$ cat config.mk
export PLATFORM = ihp-sg13g2
export DESIGN_NAME = lif_input_sched
export DESIGN_NICKNAME = d
export VERILOG_FILES = /design/src/rtl/lif_input_sched.sv
export SDC_FILE = /design/constraint.sdc
export NUM_CORES = 1
export LEC_CHECK = 0
export ABC_AREA = 1
export BUFFER_PORTS_ARGS = -buffer_cell sg13g2_buf_4
export CAP_MARGIN = 20
export CORE_MARGIN = 20
export CORE_UTILIZATION = 58
export DETAILED_ROUTE_END_ITERATION = 8
export PLACE_DENSITY = 0.92
export SYNTH_ARGS = -nofsm -noshare
export SYNTH_HDL_FRONTEND = slang
export SYNTH_SLANG_ARGS = --single-unit
$ cat constraint.sdc
create_clock -name clk -period 2.75 [get_ports clk]
set_input_delay 0.275 -clock clk [delete_from_list [all_inputs] [get_ports clk]]
set_output_delay 0.275 -clock clk [all_outputs]
set_load 0.03 [all_outputs]
$ cat src/rtl/lif_input_sched.sv
// ---------------------------------------------------------------------------
// lif_input_sched
//
// Input scheduler for a single leaky-integrate-and-fire neuron. Four synaptic
// requesters compete for the neuron's input port through a round-robin
// arbiter. The scheduler also:
//   - forwards threshold loads to the neuron,
//   - holds off input for a refractory period after the neuron spikes,
//   - optionally injects one recurrent self-input once the refractory
//     period has ended.
//
// Ports
//   clk            clock, all state changes on the rising edge
//   rst_n          synchronous active-low reset
//   req_valid[4]   per-requester spike request
//   req_wspike[12] per-requester weight, requester k uses bits [3k+2:3k]
//   req_ready[4]   per-requester grant (combinational, one-hot or zero)
//   cfg_thres[6]   threshold value to load
//   cfg_load       one-cycle pulse requesting a threshold load
//   refrac_len[4]  refractory length, sampled when a spike is seen
//   recc_en        enable recurrent self-input after refractory
//   recc_w[3]      recurrent spike weight
//   n_spike        spike output from the neuron
//   n_svalid       registered spike-valid to the neuron
//   n_wspike[3]    registered weighted spike to the neuron
//   n_recc         registered, marks a recurrent input
//   n_thres[6]     registered threshold to the neuron
//   n_thres_valid  registered one-cycle threshold-load strobe
//   sched_state[3] current FSM state code
//   grant_cnt[8]   saturating count of accepted requests
// ---------------------------------------------------------------------------
module lif_input_sched (
    input  logic        clk,
    input  logic        rst_n,
    input  logic [3:0]  req_valid,
    input  logic [11:0] req_wspike,
    output logic [3:0]  req_ready,
    input  logic [5:0]  cfg_thres,
    input  logic        cfg_load,
    input  logic [3:0]  refrac_len,
    input  logic        recc_en,
    input  logic [2:0]  recc_w,
    input  logic        n_spike,
    output logic        n_svalid,
    output logic [2:0]  n_wspike,
    output logic        n_recc,
    output logic [5:0]  n_thres,
    output logic        n_thres_valid,
    output logic [2:0]  sched_state,
    output logic [7:0]  grant_cnt
);

    typedef enum logic [2:0] {
        ST_WAIT_CFG = 3'd0,
        ST_LOAD     = 3'd1,
        ST_RUN      = 3'd2,
        ST_REFR     = 3'd3,
        ST_RECC     = 3'd4
    } state_e;

    state_e      state_q, state_d;
    logic [1:0]  rr_ptr_q, rr_ptr_d;
    logic [3:0]  rcnt_q, rcnt_d;
    logic        cfg_pend_q, cfg_pend_d;
    logic [5:0]  thres_pend_q, thres_pend_d;
    logic [7:0]  grant_cnt_q, grant_cnt_d;
    logic        n_svalid_q, n_svalid_d;
    logic [2:0]  n_wspike_q, n_wspike_d;
    logic        n_recc_q, n_recc_d;
    logic [5:0]  n_thres_q, n_thres_d;
    logic        n_thres_valid_q, n_thres_valid_d;

    // A load pulse arriving this very cycle counts as pending, so it wins
    // over a same-cycle spike and suppresses grants immediately.
    logic pend_eff;
    assign pend_eff = cfg_pend_q | cfg_load;

    // ---------------------------------------------------------------------
    // Round-robin arbiter: rotate the request vector so that rr_ptr sits at
    // position 0, pick the lowest set bit, then rotate the index back.
    // ---------------------------------------------------------------------
    logic [1:0] rot_idx    [4];
    logic [2:0] wspike_arr [4];
    logic [3:0] rot_valid;
    logic [1:0] grant_off;
    logic [1:0] grant_idx;
    logic       grant_en;
    logic       handshake;

    genvar gi;
    generate
        for (gi = 0; gi < 4; gi++) begin : g_req
            assign rot_idx[gi]    = rr_ptr_q + 2'(gi);
            assign rot_valid[gi]  = req_valid[rot_idx[gi]];
            assign wspike_arr[gi] = req_wspike[3*gi +: 3];
            assign req_ready[gi]  = grant_en && (grant_idx == 2'(gi));
        end
    endgenerate

    always_comb begin
        grant_off = 2'd0;
        for (int i = 3; i >= 0; i--) begin
            if (rot_valid[i]) begin
                grant_off = 2'(i);
            end
        end
    end

    assign grant_idx = rr_ptr_q + grant_off;
    assign grant_en  = rst_n && (state_q == ST_RUN) && !pend_eff
                       && !n_spike && (|req_valid);
    // req_ready only ever targets a valid requester, so any grant is a
    // completed handshake.
    assign handshake = |req_ready;

    // ---------------------------------------------------------------------
    // Next-state logic
    // ---------------------------------------------------------------------
    always_comb begin
        state_d         = state_q;
        rr_ptr_d        = rr_ptr_q;
        rcnt_d          = rcnt_q;
        cfg_pend_d      = cfg_pend_q | cfg_load;
        thres_pend_d    = cfg_load ? cfg_thres : thres_pend_q;
        grant_cnt_d     = grant_cnt_q;
        n_svalid_d      = 1'b0;
        n_wspike_d      = n_wspike_q;
        n_recc_d        = 1'b0;
        n_thres_d       = n_thres_q;
        n_thres_valid_d = 1'b0;

        case (state_q)
            ST_WAIT_CFG: begin
                if (pend_eff) begin
                    state_d = ST_LOAD;
                end
            end

            ST_LOAD: begin
                state_d         = ST_RUN;
                n_thres_d       = thres_pend_q;
                n_thres_valid_d = 1'b1;
                // A pulse in the LOAD cycle itself re-arms another load.
                cfg_pend_d      = cfg_load;
            end

            ST_RUN: begin
                if (pend_eff) begin
                    state_d = ST_LOAD;
                end else if (n_spike) begin
                    rcnt_d = refrac_len;
                    if (refrac_len != 4'd0) begin
                        state_d = ST_REFR;
                    end else if (recc_en) begin
                        state_d = ST_RECC;
                    end else begin
                        state_d = ST_RUN;
                    end
                end else if (handshake) begin
                    rr_ptr_d    = grant_idx + 2'd1;
                    grant_cnt_d = (grant_cnt_q == 8'hFF) ? grant_cnt_q
                                                         : grant_cnt_q + 8'd1;
                    n_svalid_d  = 1'b1;
                    n_wspike_d  = wspike_arr[grant_idx];
                end
            end

            ST_REFR: begin
                rcnt_d = rcnt_q - 4'd1;
                // rcnt was loaded with the length on entry, so the cycle in
                // which it reads 1 is the last refractory cycle.
                if (rcnt_q <= 4'd1) begin
                    rcnt_d  = 4'd0;
                    state_d = recc_en ? ST_RECC : ST_RUN;
                end
            end

            ST_RECC: begin
                state_d    = ST_RUN;
                n_svalid_d = 1'b1;
                n_wspike_d = recc_w;
                n_recc_d   = 1'b1;
            end

            default: begin
                state_d = ST_WAIT_CFG;
            end
        endcase
    end

    // ---------------------------------------------------------------------
    // State registers
    // ---------------------------------------------------------------------
    always_ff @(posedge clk) begin
        if (!rst_n) begin
            state_q         <= ST_WAIT_CFG;
            rr_ptr_q        <= 2'd0;
            rcnt_q          <= 4'd0;
            cfg_pend_q      <= 1'b0;
            thres_pend_q    <= 6'd0;
            grant_cnt_q     <= 8'd0;
            n_svalid_q      <= 1'b0;
            n_wspike_q      <= 3'd0;
            n_recc_q        <= 1'b0;
            n_thres_q       <= 6'd0;
            n_thres_valid_q <= 1'b0;
        end else begin
            state_q         <= state_d;
            rr_ptr_q        <= rr_ptr_d;
            rcnt_q          <= rcnt_d;
            cfg_pend_q      <= cfg_pend_d;
            thres_pend_q    <= thres_pend_d;
            grant_cnt_q     <= grant_cnt_d;
            n_svalid_q      <= n_svalid_d;
            n_wspike_q      <= n_wspike_d;
            n_recc_q        <= n_recc_d;
            n_thres_q       <= n_thres_d;
            n_thres_valid_q <= n_thres_valid_d;
        end
    end

    assign n_svalid      = n_svalid_q;
    assign n_wspike      = n_wspike_q;
    assign n_recc        = n_recc_q;
    assign n_thres       = n_thres_q;
    assign n_thres_valid = n_thres_valid_q;
    assign sched_state   = state_q;
    assign grant_cnt     = grant_cnt_q;

endmodule

Word-level counts from Yosys, hierarchy flattened. Index checks and enable logic that the tools add are counted.

Register bits after elaboration: 36. Latch bits: 0. Memory bits (writable): 0. Bits in read-only memories: 0. Memories: 0.

Add/sub/neg operators: 7. Multipliers: 0. Divide/modulo/power cells: 0. $lt $le $gt $ge: 6. Equal/unequal tests: 15. Shifts and indexed selects: 0. Multiplexer cells: 37. Bitwise operators: 5. Reductions and logical operators: 23.

Operator list (number): two-way mux 3 bit (11); less-than comparator 2 x 3 -> 1 bit, second input constant (4); two-way mux 4 bit (3); inequality test 2 bit, second input constant (6); one-hot mux 3 bit (4 select lines) (1); two-way mux 1 bit (10); adder 8 x 1 -> 8 bit, second input constant (1); binary-select mux 1 bit (select 2 bit) (4); equality test 8 bit, second input constant (1); logical AND 1 bit (8); two-way mux 2 bit (4); one-hot mux 4 bit (2 select lines) (1); AND reduction 4 bit (2); OR reduction 4 bit (2); binary-select mux 3 bit (select 2 bit) (1); equality test 3 x 2 -> 1 bit, second input constant (2); one-hot mux 3 bit (2 select lines) (1); AND reduction 3 bit (2); AND reduction 5 bit (1); adder 2 x 1 -> 2 bit, second input constant (2); adder 2 bit, second input constant (2); equality test 2 bit, second input constant (2); <= comparator 4 x 1 -> 1 bit, second input constant (1); nonzero test 2 bit (2); 16 further kinds (19).

Longest topological paths before layout.
Depth in word-level cells: 16. Depth in mapped cells: 17. Depth with buffers taken out: 17.

Worst setup path after synthesis. Ideal clock, no wire load.

Path type: register to register. From: register state_q[1] (netlist: sched_state[1]). To: register rr_ptr_q[1]. Arrival: 1.499 ns. Setup slack: 1.125 ns. Stages on the path, launching flop included: 13. Buffers on the path: 0. Period minus slack after synthesis: 1.625 ns. Cells stage by stage: dfrbpq_1 inv_2 nor2_2 inv_1 nor2_2 nand2_2 nor2_2 inv_1 nor3_2 inv_1 nor3_1 a21oi_1 a21oi_1.

Cells in the longest elaborated chain, start to end: 8. Elaborated cells between the ends (all ways): 11. Those cells by class: eq/ne: 1; reduce/logical: 10.

RTL lines: from (decl) (line 61) `state_e state_q, state_d;`; from (signal assigned) (line 208) `state_q <= state_d;`; equality test 3 x 2 -> 1 bit (line 110) `assign grant_en = rst_n && (state_q == ST_RUN) && !pend_eff`; logical AND 1 bit (2 in a row) (line 110); logical AND 1 bit (2 in a row) (line 111) `&& !n_spike && (|req_valid);`; logical AND 1 bit (line 96) `assign req_ready[gi] = grant_en && (grant_idx == 2'(gi));`; via req_ready[1] (line 37) `output logic [3:0] req_ready,`; OR reduction 4 bit (line 114) `assign handshake = |req_ready;`; AND reduction 4 bit (no source line); to (signal assigned) (line 209) `rr_ptr_q <= rr_ptr_d;`; to (decl) (line 62) `logic [1:0] rr_ptr_q, rr_ptr_d;`.

The timed path passes the listed nets, and every way through them passes these cells. A chain may end at the register's enable or synchronous reset.

Worst setup path in the final report.
From: register rr_ptr_q[0]. To: output req_ready[0].

Cells in the longest elaborated chain, start to end: 10. Elaborated cells between the ends (all ways): 18. Those cells by class: add/sub: 4; mux: 12; reduce/logical: 2.

RTL lines: adder 2 bit (line 93) `assign rot_idx[gi] = rr_ptr_q + 2'(gi);`; binary-select mux 1 bit (select 2 bit) (line 94) `assign rot_valid[gi] = req_valid[rot_idx[gi]];`; two-way mux 1 bit (implied by the code) (line 94); two-way mux 2 bit (4 in a row) (line 103) `if (rot_valid[i]) begin`; adder 2 bit (*) (line 109) `assign grant_idx = rr_ptr_q + grant_off;`; logical NOT 2 bit (*) (line 96); logical AND 1 bit (*) (line 96); to (decl) (line 37).

Mark *: on every way between the ends. The rest lies on a longest branch, timed or not. The select of a mux whose other input is x is not followed.

==> key figures <==
Outcome
  – Status: finished, final reports clean

Floorplan
  – Initial Util: 62.9%
  – Die Wd: around 120 µm
  – Well Taps: 0
  – I/O Pins: 61
  – Core footprint: 6170 µm²
  – Die area: 14800 µm²
  – Site Rows: 20
  – Die span in y: 122 µm

STA
  – Skew final: 0.00723 ns
  – Final TNS setup: 0 ns
  – Tcrit/Tclk final: 80.7%
  – Final hold vios: 0
  – Rel. slew slack: 84.4%
  – Setup violators final: 0
  – Max Clk Rate: 0.451 GHz
  – Fin. max-slew vios: 0
  – Least-Margin Pin Slew: 0.392 ns
  – Max-fanout violation count: 0
  – RSZ-0062 raised after global routing: no
  – Hold Worst Slack: between 0.2 and 0.25 ns
  – Min Tclk post-route: 2.22 ns

Placed design
  – IO Port Bufs: 60
  – DP HPWL: around 6700 µm
  – Routability cong.: 0.513

Setup path
  – Crit-path cells: buf_1 -> inv_2 -> nand2_1 -> nand2_1 -> o21ai_1 -> nand2_1 -> nand2_1 -> nand2_2 -> nand2_2 -> buf_1 -> nand2_1 -> nor2_1 -> buf_4
  – WP buf/inv: 4
  – Worst EP arrival: 1.94 ns
  – Crit-path most repeated cell: nand2_1
  – Crit path max fanout: 8
  – Setup Crit Path Kind: flop to output pin
  – CP max stage cell: dfrbpq_1
  – Slowest Stage Delay on Critical Path: roughly 0.26 ns
  – WP data required: ~2.5 ns
  – FF-to-FF Start: rr_ptr_q[0]
  – Startpoint types: flop
  – Endpoint class of the critical path: output pin
  – Setup crit start: rr_ptr_q[0]
  – Crit path max-delay family: simple AND/OR/NAND/NOR gates

Power
  – Max IR drop VDD: between 0.002 and 0.0025 V
  – Leakage: 0.0985 µW
  – Pwr per Cell Area: 256 nW/µm²

Route
  – DRC: 0
  – Routed WL per cell: between 20 and 25 µm
  – Vias: 2189
  – Drt first-iter violations: 156
  – Post-route ant nets: 0
  – DRT Wirelength: 8240 µm
  – Vias/cell: 5.56
  – DR pass1 iterations: 4

Logic synthesis
  – Yosys reg bits: 36
  – Seq/Total Area, Yosys: 45.4%
  – Syn Area/Cell: 13.6 µm²
  – Post-Synthesis Cells: 286
  – Yosys warning count: 1
  – Netlist cell types: 27
  – Cell Area, Synth: 3880 µm²

Layout
  – Nets: 426
  – N_diodes: 0
  – Fraction of layout cells with a size suffix above 1: 23.1%
  – Synth-to-layout area growth: 31.9%

CTS
  – CTS Root Cell: buf_4
  – PostCTS Resize Cnt: 0
  – Buffer count from post-CTS setup fixing: 0
  – TritonCTS clock tree: built
  – Clk slew on worst S/H paths: 0.04 ns
  – Max H-tree Level: 3
  – Hold-fix buffers, CTS: 0
  – Clock sink total: 36
  – Maximum clock path buffer count: 2
  – Clk Latency, worst-skew pair: around 0.23 ns
  – CTS Buf Count: 9

Global route
  – Largest net degree at the start of global routing: 9
  – Total GRT Usage: 8.25%
  – Remaining Overflow, GRT: 0
  – Vias in the first global route: between 2000 and 2500
  – First-pass GRT wire length: about 13000 µm
  – Initial antenna violation count: 0

Job
  – MaxCap Viol Count: 0

Hold path
  – Hold_sp: cfg_thres[0]
  – HP Class: primary input to flop
worst min-delay path: stages:
cell and delay (ns):
buf_4 0.06, inv_1 0.03, a21oi_1 0.05
registers in the layout (all words and copies together) (netlist names):
register       cells
grant_cnt          8
n_thres            6
thres_pend_q       6
rcnt_q             4
n_wspike           3
sched_state        3
rr_ptr_q           2
cfg_pend_q         1
n_recc             1
n_svalid           1
n_thres_valid      1
cell usage after synthesis, drive strengths merged:
master  instances  area share [%]
nand2          58              12
inv            41             5.9
dfrbpq         36              45
nor2           31             6.4
a21oi          29             6.9
nand3          23             5.4
o21ai          21             4.9
nor3           14             3.6
buf             8             2.5
nor2b           5             1.2
a22oi           4             1.1
xnor2           4             1.5
nor4            3            0.84
nand2b          2            0.47
and2            1            0.23
and3            1            0.33
nand3b          1            0.33
nand4           1            0.28
or4             1            0.37
tiehi           1            0.19
xor2            1            0.37
report_power, final:
group	switching (µW)	internal, µW
clock	128	124
combinational	151	107
sequential	25.0	777
logic make-up (layout without fill, tap and decap cells):
group                  count (synthesis)  count (layout)  share of synthesized area [%]
flip-flops                            36              36                           45.4
other                                  1              36                          0.187
XOR/XNOR                               5               5                           1.87
AO/OA/AOI/OAI                         54              54                           12.9
AND/OR/NAND/NOR                      141             141                           31.2
buffers and inverters                 49             122                           8.37
path summary, 6_finish.rpt:
path	slack, ns	endpoint	depth (start not counted)
max	0.53	req_ready[0]	13
min	0.21	thres_pend_q[0]	3
max reg2reg	0.93	rr_ptr_q[1]	14
min reg2reg	0.29	n_thres[4]	2
cell usage in the layout, fill, tap and decap left out, types with 2 or more instances in the layout:
cell type  netlist  layout
a21oi_1         28      28
a22oi_1          4       4
buf_1            7       8
buf_4            0      69
dfrbpq_1        36      36
inv_1           38      42
inv_2            3       3
nand2_1         48      48
nand2_2         10      10
nand2b_1         2       2
nand3_1         23      23
nor2_1          25      25
nor2_2           6       6
nor2b_1          5       5
nor3_1          12      12
nor3_2           2       2
nor4_1           3       3
o21ai_1         21      21
tiehi            1      36
xnor2_1          4       4
area by class of cell:
| class | count | area (µm²) |
|---|---|---|
| flip-flops and latches | 36 | 1760 |
| clock buffers | 9 | 131 |
| fillers | 263 | 1050 |
| repair buffers | 68 | 929 |
| multi-input cells | 200 | 1790 |
| inverters | 41 | 229 |
| clock inverters | 4 | 21.8 |
| tie cells | 36 | 261 |
per-layer routing:
layer	vias up	track usage (%)	routed length [µm]
Metal3	86	11.4	3260
Metal1	1134	-	-
Metal5	-	0	0
Metal4	0	0.163	400
Metal2	969	22.8	4570
metrics by stage:
step | std cells | cell area (µm²) | power, µW | setup slack [ns] | utilization, %
floorplan | 321 | 4140 | 963 | 1.12 | -
global placement | 381 | 4970 | 1060 | 0.968 | 80.5
detailed placement | 381 | 4970 | 1070 | 0.838 | 80.5
CTS | 394 | 5120 | 1320 | 0.583 | 83.0
global route | 394 | 5120 | 1370 | 0.360 | 83.0
finish | 394 | 5120 | 1310 | 0.531 | 83.0
(Power assumes the default switching activity.)
